**src/rtl/fetch_if.sv**
```systemverilog
// Fetch-unit handshake and control bundle: harness start/finish, decoder
// controls, jump-LUT write port and the PC/status outputs.
interface fetch_if #(
  parameter int D  = 10,
  parameter int L  = 5,
  parameter int CW = 16
);
  logic          req;
  logic          stall;
  logic          halt_in;
  logic          absjump_en;
  logic          branch_en;
  logic          branch_cond;
  logic [7:0]    rel_off;
  logic [L-1:0]  lut_addr;
  logic          lut_we;
  logic [L-1:0]  lut_waddr;
  logic [D-1:0]  lut_wdata;
  logic [D-1:0]  prog_ctr;
  logic          fetch_valid;
  logic          busy;
  logic          done;
  logic [CW-1:0] cycles;

  modport slave (
    input  req, stall, halt_in, absjump_en, branch_en, branch_cond, rel_off,
           lut_addr, lut_we, lut_waddr, lut_wdata,
    output prog_ctr, fetch_valid, busy, done, cycles
  );

  modport master (
    output req, stall, halt_in, absjump_en, branch_en, branch_cond, rel_off,
           lut_addr, lut_we, lut_waddr, lut_wdata,
    input  prog_ctr, fetch_valid, busy, done, cycles
  );
endinterface

```
**src/rtl/fetch_unit.sv**
```systemverilog
// Instruction-fetch stage: owns the PC, the IDLE/RUN/HALT run handshake,
// an absolute jump-target LUT and a saturating RUN-cycle counter.
module fetch_unit #(
  parameter int          D          = 10,
  parameter int          L          = 5,
  parameter int unsigned START_ADDR = 0,
  parameter int          CW         = 16
) (
  input  logic   clk,
  input  logic   reset,
  fetch_if.slave bus
);

  localparam int LUT_DEPTH = 1 << L;

  typedef enum logic [1:0] {
    S_IDLE = 2'd0,
    S_RUN  = 2'd1,
    S_HALT = 2'd2
  } state_t;

  state_t        r_state;
  logic [D-1:0]  r_pc;
  logic [CW-1:0] r_cycles;
  logic [D-1:0]  r_lut [LUT_DEPTH];

  logic [D-1:0]  w_lut_rdata;
  logic [D-1:0]  w_rel_sext;
  logic [D-1:0]  w_pc_seq;
  logic [D-1:0]  w_pc_branch;
  logic [D-1:0]  w_pc_next;
  logic [CW-1:0] w_cycles_inc;
  logic          w_run;

  assign w_run = (r_state == S_RUN);

  // NOTE: every signal driven from always_comb gets a default assignment
  // first, so no path can leave it unassigned and infer a latch.
  always_comb begin
    w_lut_rdata  = r_lut[bus.lut_addr];
    w_rel_sext   = D'($signed(bus.rel_off));
    w_pc_seq     = r_pc + 1'b1;
    w_pc_branch  = r_pc + w_rel_sext;
    w_pc_next    = w_pc_seq;
    if (bus.absjump_en) begin
      w_pc_next = w_lut_rdata;
    end else if (bus.branch_en && bus.branch_cond) begin
      w_pc_next = w_pc_branch;
    end
    w_cycles_inc = (r_cycles == '1) ? r_cycles : r_cycles + 1'b1;
  end

  // NOTE: sequential state uses non-blocking assignments only, so every
  // register samples pre-edge values regardless of statement order.
  always_ff @(posedge clk or negedge reset) begin
    if (!reset) begin
      r_state  <= S_IDLE;
      r_pc     <= '0;
      r_cycles <= '0;
    end else begin
      case (r_state)
        S_IDLE, S_HALT: begin
          if (bus.req) begin
            r_state  <= S_RUN;
            r_pc     <= D'(START_ADDR);
            r_cycles <= '0;
          end
        end
        S_RUN: begin
          // Stalled and halting cycles still count toward the run length.
          r_cycles <= w_cycles_inc;
          if (!bus.stall) begin
            if (bus.halt_in) begin
              r_state <= S_HALT;
            end else begin
              r_pc <= w_pc_next;
            end
          end
        end
        default: r_state <= S_IDLE;
      endcase
    end
  end

  // NOTE: the LUT is a register array with a reset because a reset must
  // leave every jump target at 0; a RAM macro could not provide that.
  always_ff @(posedge clk or negedge reset) begin
    if (!reset) begin
      for (int i = 0; i < LUT_DEPTH; i++) begin
        r_lut[i] <= '0;
      end
    end else if (bus.lut_we) begin
      r_lut[bus.lut_waddr] <= bus.lut_wdata;
    end
  end

  assign bus.prog_ctr    = r_pc;
  assign bus.busy        = w_run;
  assign bus.done        = (r_state == S_HALT);
  assign bus.fetch_valid = w_run & ~bus.stall;
  assign bus.cycles      = r_cycles;

endmodule

```
**src/flat_wrapper.sv**
```systemverilog
// flat-port wrapper written by rule: the top's interface ports become plain ports
module fetch_unit_flat 
#(
  parameter int          D          = 10,
  parameter int          L          = 5,
  parameter int unsigned START_ADDR = 0,
  parameter int          CW         = 16
)
  (clk, reset, bus_req, bus_stall, bus_halt_in, bus_absjump_en, bus_branch_en, bus_branch_cond, bus_rel_off, bus_lut_addr, bus_lut_we, bus_lut_waddr, bus_lut_wdata, bus_prog_ctr, bus_fetch_valid, bus_busy, bus_done, bus_cycles);
  fetch_if #(.D(D), .L(L), .CW(CW)) bus_i ();
  input  logic clk;
  input  logic reset;
  input wire logic [$bits(bus_i.req)-1:0] bus_req;
  input wire logic [$bits(bus_i.stall)-1:0] bus_stall;
  input wire logic [$bits(bus_i.halt_in)-1:0] bus_halt_in;
  input wire logic [$bits(bus_i.absjump_en)-1:0] bus_absjump_en;
  input wire logic [$bits(bus_i.branch_en)-1:0] bus_branch_en;
  input wire logic [$bits(bus_i.branch_cond)-1:0] bus_branch_cond;
  input wire logic [$bits(bus_i.rel_off)-1:0] bus_rel_off;
  input wire logic [$bits(bus_i.lut_addr)-1:0] bus_lut_addr;
  input wire logic [$bits(bus_i.lut_we)-1:0] bus_lut_we;
  input wire logic [$bits(bus_i.lut_waddr)-1:0] bus_lut_waddr;
  input wire logic [$bits(bus_i.lut_wdata)-1:0] bus_lut_wdata;
  output wire logic [$bits(bus_i.prog_ctr)-1:0] bus_prog_ctr;
  output wire logic [$bits(bus_i.fetch_valid)-1:0] bus_fetch_valid;
  output wire logic [$bits(bus_i.busy)-1:0] bus_busy;
  output wire logic [$bits(bus_i.done)-1:0] bus_done;
  output wire logic [$bits(bus_i.cycles)-1:0] bus_cycles;
  assign bus_i.req = bus_req;
  assign bus_i.stall = bus_stall;
  assign bus_i.halt_in = bus_halt_in;
  assign bus_i.absjump_en = bus_absjump_en;
  assign bus_i.branch_en = bus_branch_en;
  assign bus_i.branch_cond = bus_branch_cond;
  assign bus_i.rel_off = bus_rel_off;
  assign bus_i.lut_addr = bus_lut_addr;
  assign bus_i.lut_we = bus_lut_we;
  assign bus_i.lut_waddr = bus_lut_waddr;
  assign bus_i.lut_wdata = bus_lut_wdata;
  assign bus_prog_ctr = bus_i.prog_ctr;
  assign bus_fetch_valid = bus_i.fetch_valid;
  assign bus_busy = bus_i.busy;
  assign bus_done = bus_i.done;
  assign bus_cycles = bus_i.cycles;
  fetch_unit #(.D(D), .L(L), .START_ADDR(START_ADDR), .CW(CW)) u_core (.clk(clk), .reset(reset), .bus(bus_i));
endmodule
```
**config.mk**
```make
export PLATFORM = ihp-sg13g2
export DESIGN_NAME = fetch_unit_flat
export DESIGN_NICKNAME = d
export VERILOG_FILES = /design/src/rtl/fetch_if.sv /design/src/rtl/fetch_unit.sv /design/src/flat_wrapper.sv
export SDC_FILE = /design/constraint.sdc
export NUM_CORES = 1
export LEC_CHECK = 0
export BUFFER_PORTS_ARGS = -buffer_cell sg13g2_buf_4
export CORE_UTILIZATION = 35
export CTS_CLUSTER_SIZE = 5
export DETAILED_ROUTE_END_ITERATION = 16
export PLACE_DENSITY = 0.52
export SETUP_SLACK_MARGIN = 0.1
export SYNTH_ARGS = -nofsm -noshare
export SYNTH_HDL_FRONTEND = slang
export SYNTH_SLANG_ARGS = --single-unit
```
**constraint.sdc**
```tcl
create_clock -name clk -period 1.49 [get_ports clk]
set_input_delay 0.0745 -clock clk [delete_from_list [all_inputs] [get_ports clk]]
set_output_delay 0.0745 -clock clk [all_outputs]
set_load 0.01 [all_outputs]
```
* Word level (Yosys, flattened, before mapping)
Cells that the tools add are included.
Widths: inputs -> output; s select.
** Word-level totals
- Input bits :: 37
- Register bits :: 348
** Operators by class
- $lt $le $gt $ge :: 3
- Eq/ne operators :: 8
- Muxes and demuxes :: 19
- $add $sub $neg :: 3
- Reduce and logical (&&, ||, !) cells :: 8
- Bitwise logic cells :: 4
** Operator list (number)
- $bwmux 320 :: 1
- $mux 10 :: 8
- $bmux 10 s5 :: 1
- $demux 10 s5 :: 1
- $mux 16 :: 2
- $pmux 16 s2 :: 1
- $pmux 10 s2 :: 1
- $add 16x1->16 const B :: 1
- $eq 16x16->1 const B :: 1
- $ge 6x6->1 const B :: 2
- $not 5->6 :: 2
- $add 10x1->10 const B :: 1
- $add 10x10->10 :: 1
- $ne 2x2->1 const B :: 5
- $lt 6x1->1 const B :: 1
- $mux 2 :: 3
- $reduce_and 3->1 :: 2
- $pmux 2 s2 :: 1
- $reduce_and 4->1 :: 1
- $eq 2x1->1 const B :: 1
- $eq 2x2->1 const B :: 1
- $logic_and 1x1->1 :: 2
- $logic_not 2->1 :: 1
- $reduce_bool 2->1 :: 1
- 3 further kinds :: 3

* Longest topological paths before layout
Gate-level depths: netlist (run 1).
- Depth after elaboration :: 8
- Mapped depth :: 11

* Least setup slack after synthesis (run 1)
OpenSTA, ideal clock, no wires.
- Path kind :: reg2reg
- Start point :: reg u_core.r_pc[0] (netlist: u_core.bus.prog_ctr[0])
- End point :: reg u_core.r_pc[8] (netlist: u_core.bus.prog_ctr[8])
- Setup slack :: -0.122 ns
- Library setup time :: 0.128 ns
- Stages on the path, launching flop included :: 12
- Required time :: 1.362 ns
- Path buffers :: 3
- Arrival time :: 1.484 ns
- Cell sequence :: dfrbpq_1 -> buf_16 -> a21o_2 -> a221oi_1 -> a221oi_1 -> buf_4 -> and3_2 -> a21oi_2 -> and2_1 -> buf_8 -> mux2_1 -> o21ai_1
** On the way
- Longest elaborated chain between the ends :: 6
- Elaborated cells between the ends (all ways) :: 7
** RTL lines
- from (decl) :: RTL line fetch_unit.sv:23 : logic [D-1:0] r_pc;
- from (signal assigned) :: RTL line fetch_unit.sv:65 : r_pc <= D'(START_ADDR);
- from (signal assigned) :: RTL line fetch_unit.sv:76 : r_pc <= w_pc_next;
- $add 10x1->10 or $add 10x10->10 (tied branches) :: RTL line fetch_unit.sv:42, fetch_unit.sv:43
- $mux 10 (*) :: RTL line fetch_unit.sv:47 : end else if (bus.branch_en && bus.branch_cond) begin
- $mux 10 (*) :: RTL line fetch_unit.sv:45 : if (bus.absjump_en) begin
- $mux 10 (*) :: RTL line fetch_unit.sv:73 : if (bus.halt_in) begin
- $mux 10 (*) :: RTL line fetch_unit.sv:72 : if (!bus.stall) begin
- $pmux 10 s2 (*) :: RTL line fetch_unit.sv:61 : case (r_state)
Mark *: on every way between the ends. The rest lies on a longest branch, timed or not. The select of a mux whose other input is x is not followed.
A chain may end at the register's enable or synchronous reset.

* Worst setup path after layout (run 1)
- Start point :: reg u_core.r_pc[0] (netlist: u_core.bus.prog_ctr[0])
- End point :: reg u_core.r_pc[6] (netlist: u_core.bus.prog_ctr[6])
The elaborated chain is that of the path after synthesis.

==> impl_metrics.toml, run 1 <==
[timing]
slew_viol_final = 0
hold_viol = 0
min_period_ns = 1.46
relSlewSlack = 0.860
finalCritPeriodShare = 0.979
rsz0062_at_grt = "yes"
worst_pin_slew_ns = 0.351
tns_ns = 0
setup_viol = 0
fin_worst_skew_ns = 0.00706
timing.fmax_mhz = 686
setup_ws_ns = 0.0316
drv_fanout = 1

[drt]
drtIter0Drc = 439
antenna_left = 0
num_vias = 10900
drt-total-wl_um = 63500
drc = 0
firstDrtPassIters = 4
avgViaCountPerCell = 6.92
wire_per_inst_um = 40.4

[critical_path]
cp.depth = 11
endpoint_kind = "register"
r2r_cells = 11
critPathBufInv = 3
cp_slowest_cell = "dfrbpq_2"
crit_path_start_kind = "register"
required_ns = 1.68
cp.arrival_ns = 1.64
critical-path-top-delay-family = "compound AO/OA/AOI/OAI gates"
worstSetupPathType = "register to register"
cpPeakStageDelay_ns = 0.20
cpMostUsedCell = "buf_2"
crit_chain = "a21o_2 -> buf_2 -> a22oi_1 -> a221oi_1 -> buf_2 -> buf_2 -> or3_2 -> nand4_1 -> nand2_1 -> a22oi_1 -> o21ai_1"
path_max_fanout = 5

[grt]
grt_pass1_wl_um = 94500
grt.overflow.total = 0
grt_max_degree = 17
grt_pass1_vias = 12300
antenna_found_initial = 0
grt_use_total = 0.0749

[floorplanning]
io_pins = 66
row_count = 78
die_h_um = 332
die_area_sq_um = 110000
coreArea_sq_um = 87300
nWellTaps = 0
die_w_um = 332
start_util = 0.353

[logic_synthesis]
synthesis.nets = 1258
synth-warning-count = 1
yosysSeqAreaShare = 0.553
avgSynthCellArea_sq_um = 25.2
ys_types = 41
synth-main-ff-cell = "dfrbpq_1"
syn_inst = 1221
syn_area_sq_um = 30800
ys_seq_elements = 348

[placed_design]
gp_routability_congestion = 0.475
place_area_sq_um = 33400
dp_hpwl_um = 46500
dp_slack_ns = -0.142
portBuffers = 65

[min_path]
worstHoldPathType = "input port to register"
whs_path_depth = 5

[cts]
cts_tree = "done"
cts_buffer_depth = 3
htreeDepth = 4
clockRootBuffer = "buf_16"
clk_latency_ns = 0.32
cts.clk_slew.worst_paths_ns = 0.02
cts_made_buffers = 87
cts_sinks = 348

[layout]
final_cell_mix = "dfrbpq_1 (341), mux2_1 (338), buf_1 (204)"
fin_nets = 1591
final_area_sq_um = 38300
final_common_cell = "dfrbpq_1"
syn_to_final_growth_pct = 24.4
antenna_cells = 0
drive_gt1_frac = 0.184

[job]
maxCapViolCount = 0

[power_and_ir_drop]
leakagePower_nw = 3410
peakVddDrop_mv = 24.2
power_density_nw_per_um2 = 836

[run_status]
outcome = "complete, but fails checks"
violations = "max-fanout violations"
## Yosys cell counts (all sizes together) (6+ instances only)
cell type,number,share of area
and2,11,0.0032
nand3,23,0.0068
and3,8,0.0033
o21ai,50,0.015
or2,8,0.0024
a21o,12,0.0051
nand4,6,0.0021
nor2b,13,0.0038
mux2,338,0.20
nand2b,10,0.0031
nor2,50,0.012
inv,14,0.0025
dfrbpq,348,0.55
nor3,15,0.0049
a21oi,24,0.0074
buf,129,0.040
nand3b,7,0.0029
nand2,30,0.0072
mux4,91,0.11
a221oi,6,0.0028
a22oi,10,0.0035
## registers in the layout (all words and copies together) (netlist names)
signal	flops
u_core.bus.cycles	16
u_core.r_lut	320
u_core.bus.prog_ctr	10
u_core.r_state	2
## final cells by class
type                       count  area [sq um]
sequential                   348         17100
fill                        4870         49000
timing repair buffer         373          4210
clock buffer                 107          4470
multi-input combinational    730         12500
clock inverter                 1          7.26
inverter                      14          76.2
## worst register-to-register path, stage by stage, from the launching register on
cell and delay (ns):
dfrbpq_2 0.20, a21o_2 0.12, buf_2 0.08, a22oi_1 0.08, a221oi_1 0.15, buf_2 0.12, buf_2 0.08, or3_2 0.08
nand4_1 0.18, nand2_1 0.07, a22oi_1 0.07, o21ai_1 0.11
## path summary, 6_finish.rpt
check,start,to,slack (ns)
min in group asynchronous,reset,u_core.r_lut[0]$_DFFE_PN0P_,0.38
min reg2reg,u_core.bus.cycles[1]$_DFFE_PN0P_,u_core.bus.cycles[1]$_DFFE_PN0P_,0.30
min,bus_rel_off[1],u_core.bus.prog_ctr[1]$_DFFE_PN0P_,0.10
max,u_core.bus.prog_ctr[0]$_DFFE_PN0P_,u_core.bus.prog_ctr[6]$_DFFE_PN0P_,0.03
max in group asynchronous,reset,u_core.r_lut[48]$_DFFE_PN0P_,0.50
max reg2reg,u_core.bus.prog_ctr[0]$_DFFE_PN0P_,u_core.bus.prog_ctr[6]$_DFFE_PN0P_,0.03
## power by group
group | internal [mW] | switching, mW
combinational | 1.95 | 1.29
clock | 9.50 | 3.65
sequential | 15.0 | 0.646
## stage by stage
| step | hold WS, ns | utilization | cells | power (mW) |
|---|---|---|---|---|
| floorplan | 0.172 | - | 1221 | 17.7 |
| global placement | 0.259 | 0.382 | 1422 | 18.9 |
| detailed placement | 0.263 | 0.382 | 1422 | 18.9 |
| CTS | 0.0475 | 0.437 | 1556 | 32.1 |
| global route | 0.0890 | 0.439 | 1573 | 33.0 |
| finish | 0.102 | 0.439 | 1573 | 32.0 |
## per-layer routing
metal,routed length (um),vias to the layer above,global-route usage,share of wire
Metal1,-,5543,-,-
Metal2,32500,5265,0.172,0.51
Metal3,30500,83,0.130,0.48
Metal4,421,2,0.00115,0.0066
Metal5,5,-,0,0.000079
## repair_timing
action	in CTS	in global routing
hold endpoints to repair	42	0
hold buffers	15	0
setup endpoints to repair	5	21
pin swaps	9	18
resized for setup	2	13
setup buffers	11	17
## kinds of logic (layout without fill, tap and decap cells)
family,count (synthesis),count (layout),share of synthesized area
AO/OA/AOI/OAI,102,102,0.0335
XOR/XNOR,5,5,0.00235
buffers and inverters,143,495,0.0420
flip-flops,348,348,0.553
multiplexers,429,429,0.311
AND/OR/NAND/NOR,194,194,0.0575
Power figures use the tool's default switching activity.
==> inputs of run 2 (changes only) <==
--- a/config.mk
+++ b/config.mk
@@ -5,6 +5,7 @@
 export SDC_FILE = /design/constraint.sdc
 export NUM_CORES = 1
 export LEC_CHECK = 0
+export ABC_AREA = 1
 export BUFFER_PORTS_ARGS = -buffer_cell sg13g2_buf_4
 export CORE_UTILIZATION = 35
 export CTS_CLUSTER_SIZE = 5
==> run 2 against run 1 <==
The run ends with max-fanout violations, negative setup slack unresolved. Critical path type unchanged. First-iteration DRC count rose by 68%. Power rose by 1.2%. Global-route usage rose by 1.5 points. Area after synthesis barely moved. Clock skew fell by 0.0020 ns. Fmax fell by 24%. Utilization rose by 2.0 points. Sequential share of layout area fell by 2.0 points. Worst hold slack got worse by 0.012 ns. Routed wire length rose by 20%. Critical endpoint is now u_core.bus.cycles[3]$_DFFE_PN0P_.
==> impl_metrics.toml, run 2 <==
[grt]
grt_pass1_vias = 16200
grt_max_degree = 17
grt_pass1_wl_um = 116000
grt_use_total = 0.0895
grt.overflow.total = 0
antenna_found_initial = 0

[layout]
regMostFlops = "u_core.r_lut"
syn_to_final_growth_pct = 30.2
fin_nets = 2543
final_common_cell = "o21ai_1"
fin_util = 0.459
fillers = 5203
antenna_cells = 0
final_cell_mix = "o21ai_1 (431), nand2_1 (404), buf_1 (360)"
drive_gt1_frac = 0.143
largest_reg_flops = 320

[floorplanning]
row_count = 78
die_h_um = 332
nWellTaps = 0
start_util = 0.353
io_pins = 66
die_w_um = 332
coreArea_sq_um = 87300
die_area_sq_um = 110000

[logic_synthesis]
synth-warning-count = 1
synthesis.nets = 2031
yosys-top-cells-count = "o21ai_1 (431), nand2_1 (416), dfrbpq_1 (348), buf_1 (165), nand3_1 (139)"
yosysSeqAreaShare = 0.553
syn_inst = 1994
ys_types = 27
syn_area_sq_um = 30800
synth-main-ff-cell = "dfrbpq_1"
ys_seq_elements = 348
synthTopCellsByArea = "dfrbpq_1 (55%), o21ai_1 (13%), nand2_1 (9.8%)"
netlist.area_leader.share = 0.553
avgSynthCellArea_sq_um = 15.4
synth_most_common_cell = "o21ai_1"
synth_area_leader_cell = "dfrbpq_1"

[drt]
drt-total-wl_um = 76200
drc = 0
wl_metal2_um = 38300
dr_wl_metal4_um = 1770
wire_per_inst_um = 30.3
avgViaCountPerCell = 6.24
drtIter0Drc = 736
antenna_left = 0
routed-wl-metal3_um = 36200
firstDrtPassIters = 4
num_vias = 15700

[min_path]
worstHoldPathType = "input port to register"
hp-start = "bus_lut_wdata[6]"

[critical_path]
r2r-start = "u_core.bus.cycles[2]$_DFFE_PN0P_"
cpMostUsedCell = "buf_1"
endpoint_kind = "register"
worstSetupPathType = "register to register"
setup.worst_path.start = "u_core.bus.cycles[2]$_DFFE_PN0P_"
cp.arrival_ns = 2.12
crit_chain = "inv_2 -> nor3_2 -> inv_2 -> buf_1 -> buf_1 -> buf_2 -> buf_1 -> buf_2 -> buf_2 -> buf_1 -> buf_1 -> buf_1 -> buf_1 -> buf_1 -> buf_1 -> buf_1 -> buf_2 -> buf_2 -> buf_1 -> buf_1 -> buf_1 -> buf_1 -> a21oi_2 -> o21ai_1"
path_max_fanout = 2
required_ns = 1.69
crit_path_start_kind = "register"
cp_slowest_cell = "dfrbpq_2"
cpPeakStageDelay_ns = 0.18

[timing]
timing.fmax_mhz = 519
hold_viol = 0
slew_viol_final = 0
fin_worst_skew_ns = 0.00505
rsz0062_at_grt = "yes"
relSlewSlack = 0.832
min_period_ns = 1.93
hold_slack_ns = 0.0906
finalCritPeriodShare = 1.29
setup_ws_ns = -0.435
setup_viol = 18
worst_pin_slew_ns = 0.422
drv_fanout = 1

[cts]
cts_buffer_depth = 3
htreeDepth = 4
clk_latency_ns = 0.32
cts_tree = "done"
cts_sinks = 348
cts_made_buffers = 87
cts.clk_slew.worst_paths_ns = 0.02
clockRootBuffer = "buf_16"

[power_and_ir_drop]
power_density_nw_per_um2 = 808
p_total_mw = 32.4
leakagePower_nw = 3240
peakVddDrop_mv = 17.3

[run_status]
outcome = "complete, but fails checks"
violations = "max-fanout violations, negative setup slack"

[job]
maxCapViolCount = 0

[placed_design]
dp_hpwl_um = 56000
gp_routability_congestion = 0.480
portBuffers = 65
[run 2: metal layers]
metal,vias up,global-route usage,share of wire
Metal5,-,0,0
Metal4,0,0.00123,0.023
Metal3,242,0.154,0.47
Metal2,7458,0.207,0.50
Metal1,7998,-,-
[run 2: logic make-up (layout without fill, tap and decap cells)]
group                     Yosys count  in the layout  share of synthesized area
AOI/OAI and AO/OA                 607            607                      0.183
xor gates and xnor gates           12             12                    0.00565
buffers and inverters             282            805                     0.0603
DFF                               348            348                      0.553
muxes                               6              6                    0.00353
and+or+nand+nor                   739            739                      0.194
[run 2: critical path, delay by kind of cell (launching register included)]
| kind | cells | cell delay [ns] |
|---|---|---|
| compound gates | 2 | 0.15 |
| buf+inv | 21 | 1.32 |
| flops | 1 | 0.18 |
| simple gates | 1 | 0.11 |
[run 2: final timing paths]
| path | end | slack (ns) | cells after the start |
|---|---|---|---|
| hold / removal | u_core.r_lut[196]$_DFFE_PN0P_ | 0.09 | 3 |
| setup reg to reg | u_core.bus.cycles[3]$_DFFE_PN0P_ | -0.44 | 24 |
| setup / recovery | u_core.bus.cycles[3]$_DFFE_PN0P_ | -0.44 | 24 |
| hold reg to reg | u_core.r_lut[317]$_DFFE_PN0P_ | 0.28 | 2 |
| min in group asynchronous | u_core.r_lut[92]$_DFFE_PN0P_ | 0.14 | 2 |
| max in group asynchronous | u_core.r_lut[146]$_DFFE_PN0P_ | 0.83 | 4 |
[run 2: what timing repair did]
action,in CTS,in global routing
setup buffers,60,3
hold endpoints to repair,5,0
resized for setup,11,13
hold buffers,5,0
setup endpoints to repair,19,26
pin swaps,7,11
[run 2: where the power goes]
part / internal (mW) / switching [mW]
clock: 9.43 / 3.66
combinational: 1.69 / 2.02
sequential: 15.0 / 0.608
[run 2: stage by stage]
step                      setup slack (ns)  cells  instance area, sq um  setup TNS (ns)
after floorplan                     -0.252   1994                 30800           -3.78
after global placement              -0.241   2346                 35100           -3.83
after detailed placement            -0.294   2349                 35100           -6.17
after CTS                           -0.274   2514                 40000           -4.01
after global routing                -0.549   2517                 40100           -8.29
final                               -0.435   2517                 40100           -5.82
[run 2: final cells by class]
| type | instances | area [sq um] | area share |
|---|---|---|---|
| clock buffer | 99 | 4410 | 0.110 |
| sequential | 348 | 17100 | 0.425 |
| timing repair buffer | 589 | 6020 | 0.150 |
| clock inverter | 1 | 7.26 | 0.000181 |
| inverter | 116 | 651 | 0.0162 |
| multi-input combinational | 1364 | 12000 | 0.298 |
==> inputs of run 3 (changes only) <==
--- a/config.mk
+++ b/config.mk
@@ -6,12 +6,14 @@
 export NUM_CORES = 1
 export LEC_CHECK = 0
 export ABC_AREA = 1
-export BUFFER_PORTS_ARGS = -buffer_cell sg13g2_buf_4
+export BUFFER_PORTS_ARGS = -buffer_cell sg13g2_buf_1
 export CORE_UTILIZATION = 35
 export CTS_CLUSTER_SIZE = 5
 export DETAILED_ROUTE_END_ITERATION = 16
 export PLACE_DENSITY = 0.52
 export SETUP_SLACK_MARGIN = 0.1
+export SKIP_CTS_REPAIR_TIMING = 1
+export SLEW_MARGIN = 15
 export SYNTH_ARGS = -nofsm -noshare
 export SYNTH_HDL_FRONTEND = slang
 export SYNTH_SLANG_ARGS = --single-unit
==> run 3 against run 2 <==
Worst hold slack worse by 0.067 ns. Clock skew is 0.0018 ns higher. The flow still finishes with violations (max-fanout violations, negative setup slack). Via count is 1.4% lower. Final area decreased by 2.1%. Register-to-register slack better by 0.09 ns. Utilization decreased by 0.98 points. Critical path type unchanged. Fmax up 5.0%. Die area is the same.
==> impl_metrics.toml, run 3 (synthesis results as in run 2) <==
[timing]
rsz0062_at_grt = "yes"
fin_worst_skew_ns = 0.00685
relSlewSlack = 0.836
tns_ns = -4.97
drv_fanout = 1
setup_ws_ns = -0.343
timing.fmax_mhz = 546
worst_pin_slew_ns = 0.411
hold_viol = 0
setup_viol = 16
hold_slack_ns = 0.0236
finalCritPeriodShare = 1.23
slew_viol_final = 0
min_period_ns = 1.83

[critical_path]
crit_chain = "inv_2 -> nor3_2 -> inv_2 -> nor2_2 -> nand2_2 -> nor2_2 -> nand2_2 -> nor2_2 -> nand2_2 -> nor2_2 -> nand2_2 -> nor2_2 -> nand2_2 -> nor2_2 -> nand2_2 -> o21ai_1 -> o21ai_1 -> buf_4 -> buf_1 -> buf_8 -> a21oi_1 -> nor2_1"
required_ns = 1.69
r2r_cells = 22
cpPeakStageDelay_ns = 0.18
endpoint_kind = "register"
crit_path_start_kind = "register"
cp_slowest_cell = "dfrbpq_2"
r2r_slack_ns = -0.34
r2r_end = "u_core.bus.cycles[12]$_DFFE_PN0P_"
crit_path_end = "u_core.bus.cycles[12]$_DFFE_PN0P_"
r2r-start = "u_core.bus.cycles[2]$_DFFE_PN0P_"
setup.worst_path.start = "u_core.bus.cycles[2]$_DFFE_PN0P_"
cp.arrival_ns = 2.03
worstSetupPathType = "register to register"
path_max_fanout = 6

[power_and_ir_drop]
peakVddDrop_mv = 60.5
leakagePower_nw = 3280
power_density_nw_per_um2 = 822

[grt]
grt_pass1_wl_um = 113000
grt_max_degree = 17
grt_pass1_vias = 15800
grt.overflow.total = 0
antenna_found_initial = 0
grt_use_total = 0.0875

[floorplanning]
io_pins = 66
nWellTaps = 0
die_h_um = 332
die_w_um = 332
coreArea_sq_um = 87300
start_util = 0.353
row_count = 78
die_area_sq_um = 110000

[layout]
drive_gt1_frac = 0.127
fillers = 5214
regMostFlops = "u_core.r_lut"
antenna_cells = 0
final_common_cell = "o21ai_1"
syn_to_final_growth_pct = 27.4
final_area_sq_um = 39200
final_cell_mix = "o21ai_1 (431), nand2_1 (404), buf_1 (358)"
largest_reg_flops = 320
fin_nets = 2483

[cts]
cts_tree = "done"
clockRootBuffer = "buf_16"
cts.clk_slew.worst_paths_ns = 0.02
cts_sinks = 348
clk_latency_ns = 0.32
cts_made_buffers = 87
htreeDepth = 4
cts_buffer_depth = 3

[job]
maxCapViolCount = 0

[placed_design]
portBuffers = 65
gp_routability_congestion = 0.482
dp_hpwl_um = 56100
dp_slack_ns = -0.315
place_area_sq_um = 34600

[drt]
drc = 0
firstDrtPassIters = 4
avgViaCountPerCell = 6.30
wire_per_inst_um = 30.4
drtIter0Drc = 743
num_vias = 15500
antenna_left = 0
drt-total-wl_um = 74800

[min_path]
worstHoldPathType = "input port to register"

[run_status]
outcome = "complete, but fails checks"
violations = "max-fanout violations, negative setup slack"
[run 3: changes by cell type in the layout (fill, tap and decap cells not counted), moves of 3 or more]
cell           change
buf_16             -3
buf_8              +9
a21oi_1            -5
buf_4             -63
a21oi_2            +5
dlygate4sd3_1      -3
[run 3: per-stage QoR]
stage / cells / utilization / power, mW
6_report: 2457 / 0.449 / 32.2
5_1_grt: 2457 / 0.449 / 33.3
4_1_cts: 2441 / 0.447 / 32.2
3_5_place_dp: 2341 / 0.396 / 19.1
3_3_place_gp: 2341 / 0.396 / 19.0
2_1_floorplan: 1994 / - / 17.6
[run 3: worst min path at each step]
stage / startpoint / end / cells after the start
after floorplan: reset / u_core.bus.cycles[10]$_DFFE_PN0P_ / 0
after global placement: bus_halt_in / u_core.r_state[1]$_DFFE_PN0P_ / 3
after detailed placement: bus_halt_in / u_core.r_state[1]$_DFFE_PN0P_ / 3
after CTS: bus_halt_in / u_core.r_state[1]$_DFFE_PN0P_ / 3
after global routing: bus_lut_wdata[7] / u_core.r_lut[57]$_DFFE_PN0P_ / 3
final: bus_lut_wdata[7] / u_core.r_lut[7]$_DFFE_PN0P_ / 3
[run 3: per-layer routing]
layer   part of all wire  vias up  global-route usage  wire (um)
Metal5           0.00020        -                   0         15
Metal4             0.021        3            0.000384       1550
Metal3              0.49      254               0.154      36300
Metal2              0.49     7338               0.200      36900
Metal1                 -     7878                   -          -
[run 3: cell type report]
type                       count  area, sq um  share of cell area
sequential                   348        17100               0.435
clock inverter                 1         7.26            0.000185
multi-input combinational   1364        12000               0.305
timing repair buffer         529         5130               0.131
clock buffer                  99         4410               0.112
inverter                     116          653              0.0166
[run 3: worst max-delay path, delay by kind of cell (launching register included)]
| kind | cells | cell delay (ns) |
|---|---|---|
| AND/OR/NAND/NOR | 14 | 0.93 |
| buffers and inverters | 5 | 0.35 |
| AO/OA/AOI/OAI | 3 | 0.27 |
| flip-flops | 1 | 0.18 |
[run 3: power breakdown]
| part | internal, mW | total [mW] | switching [mW] |
|---|---|---|---|
| Sequential | 15.0 | 15.6 | 0.624 |
| Clock | 9.43 | 13.1 | 3.65 |
| Combinational | 1.57 | 3.54 | 1.98 |
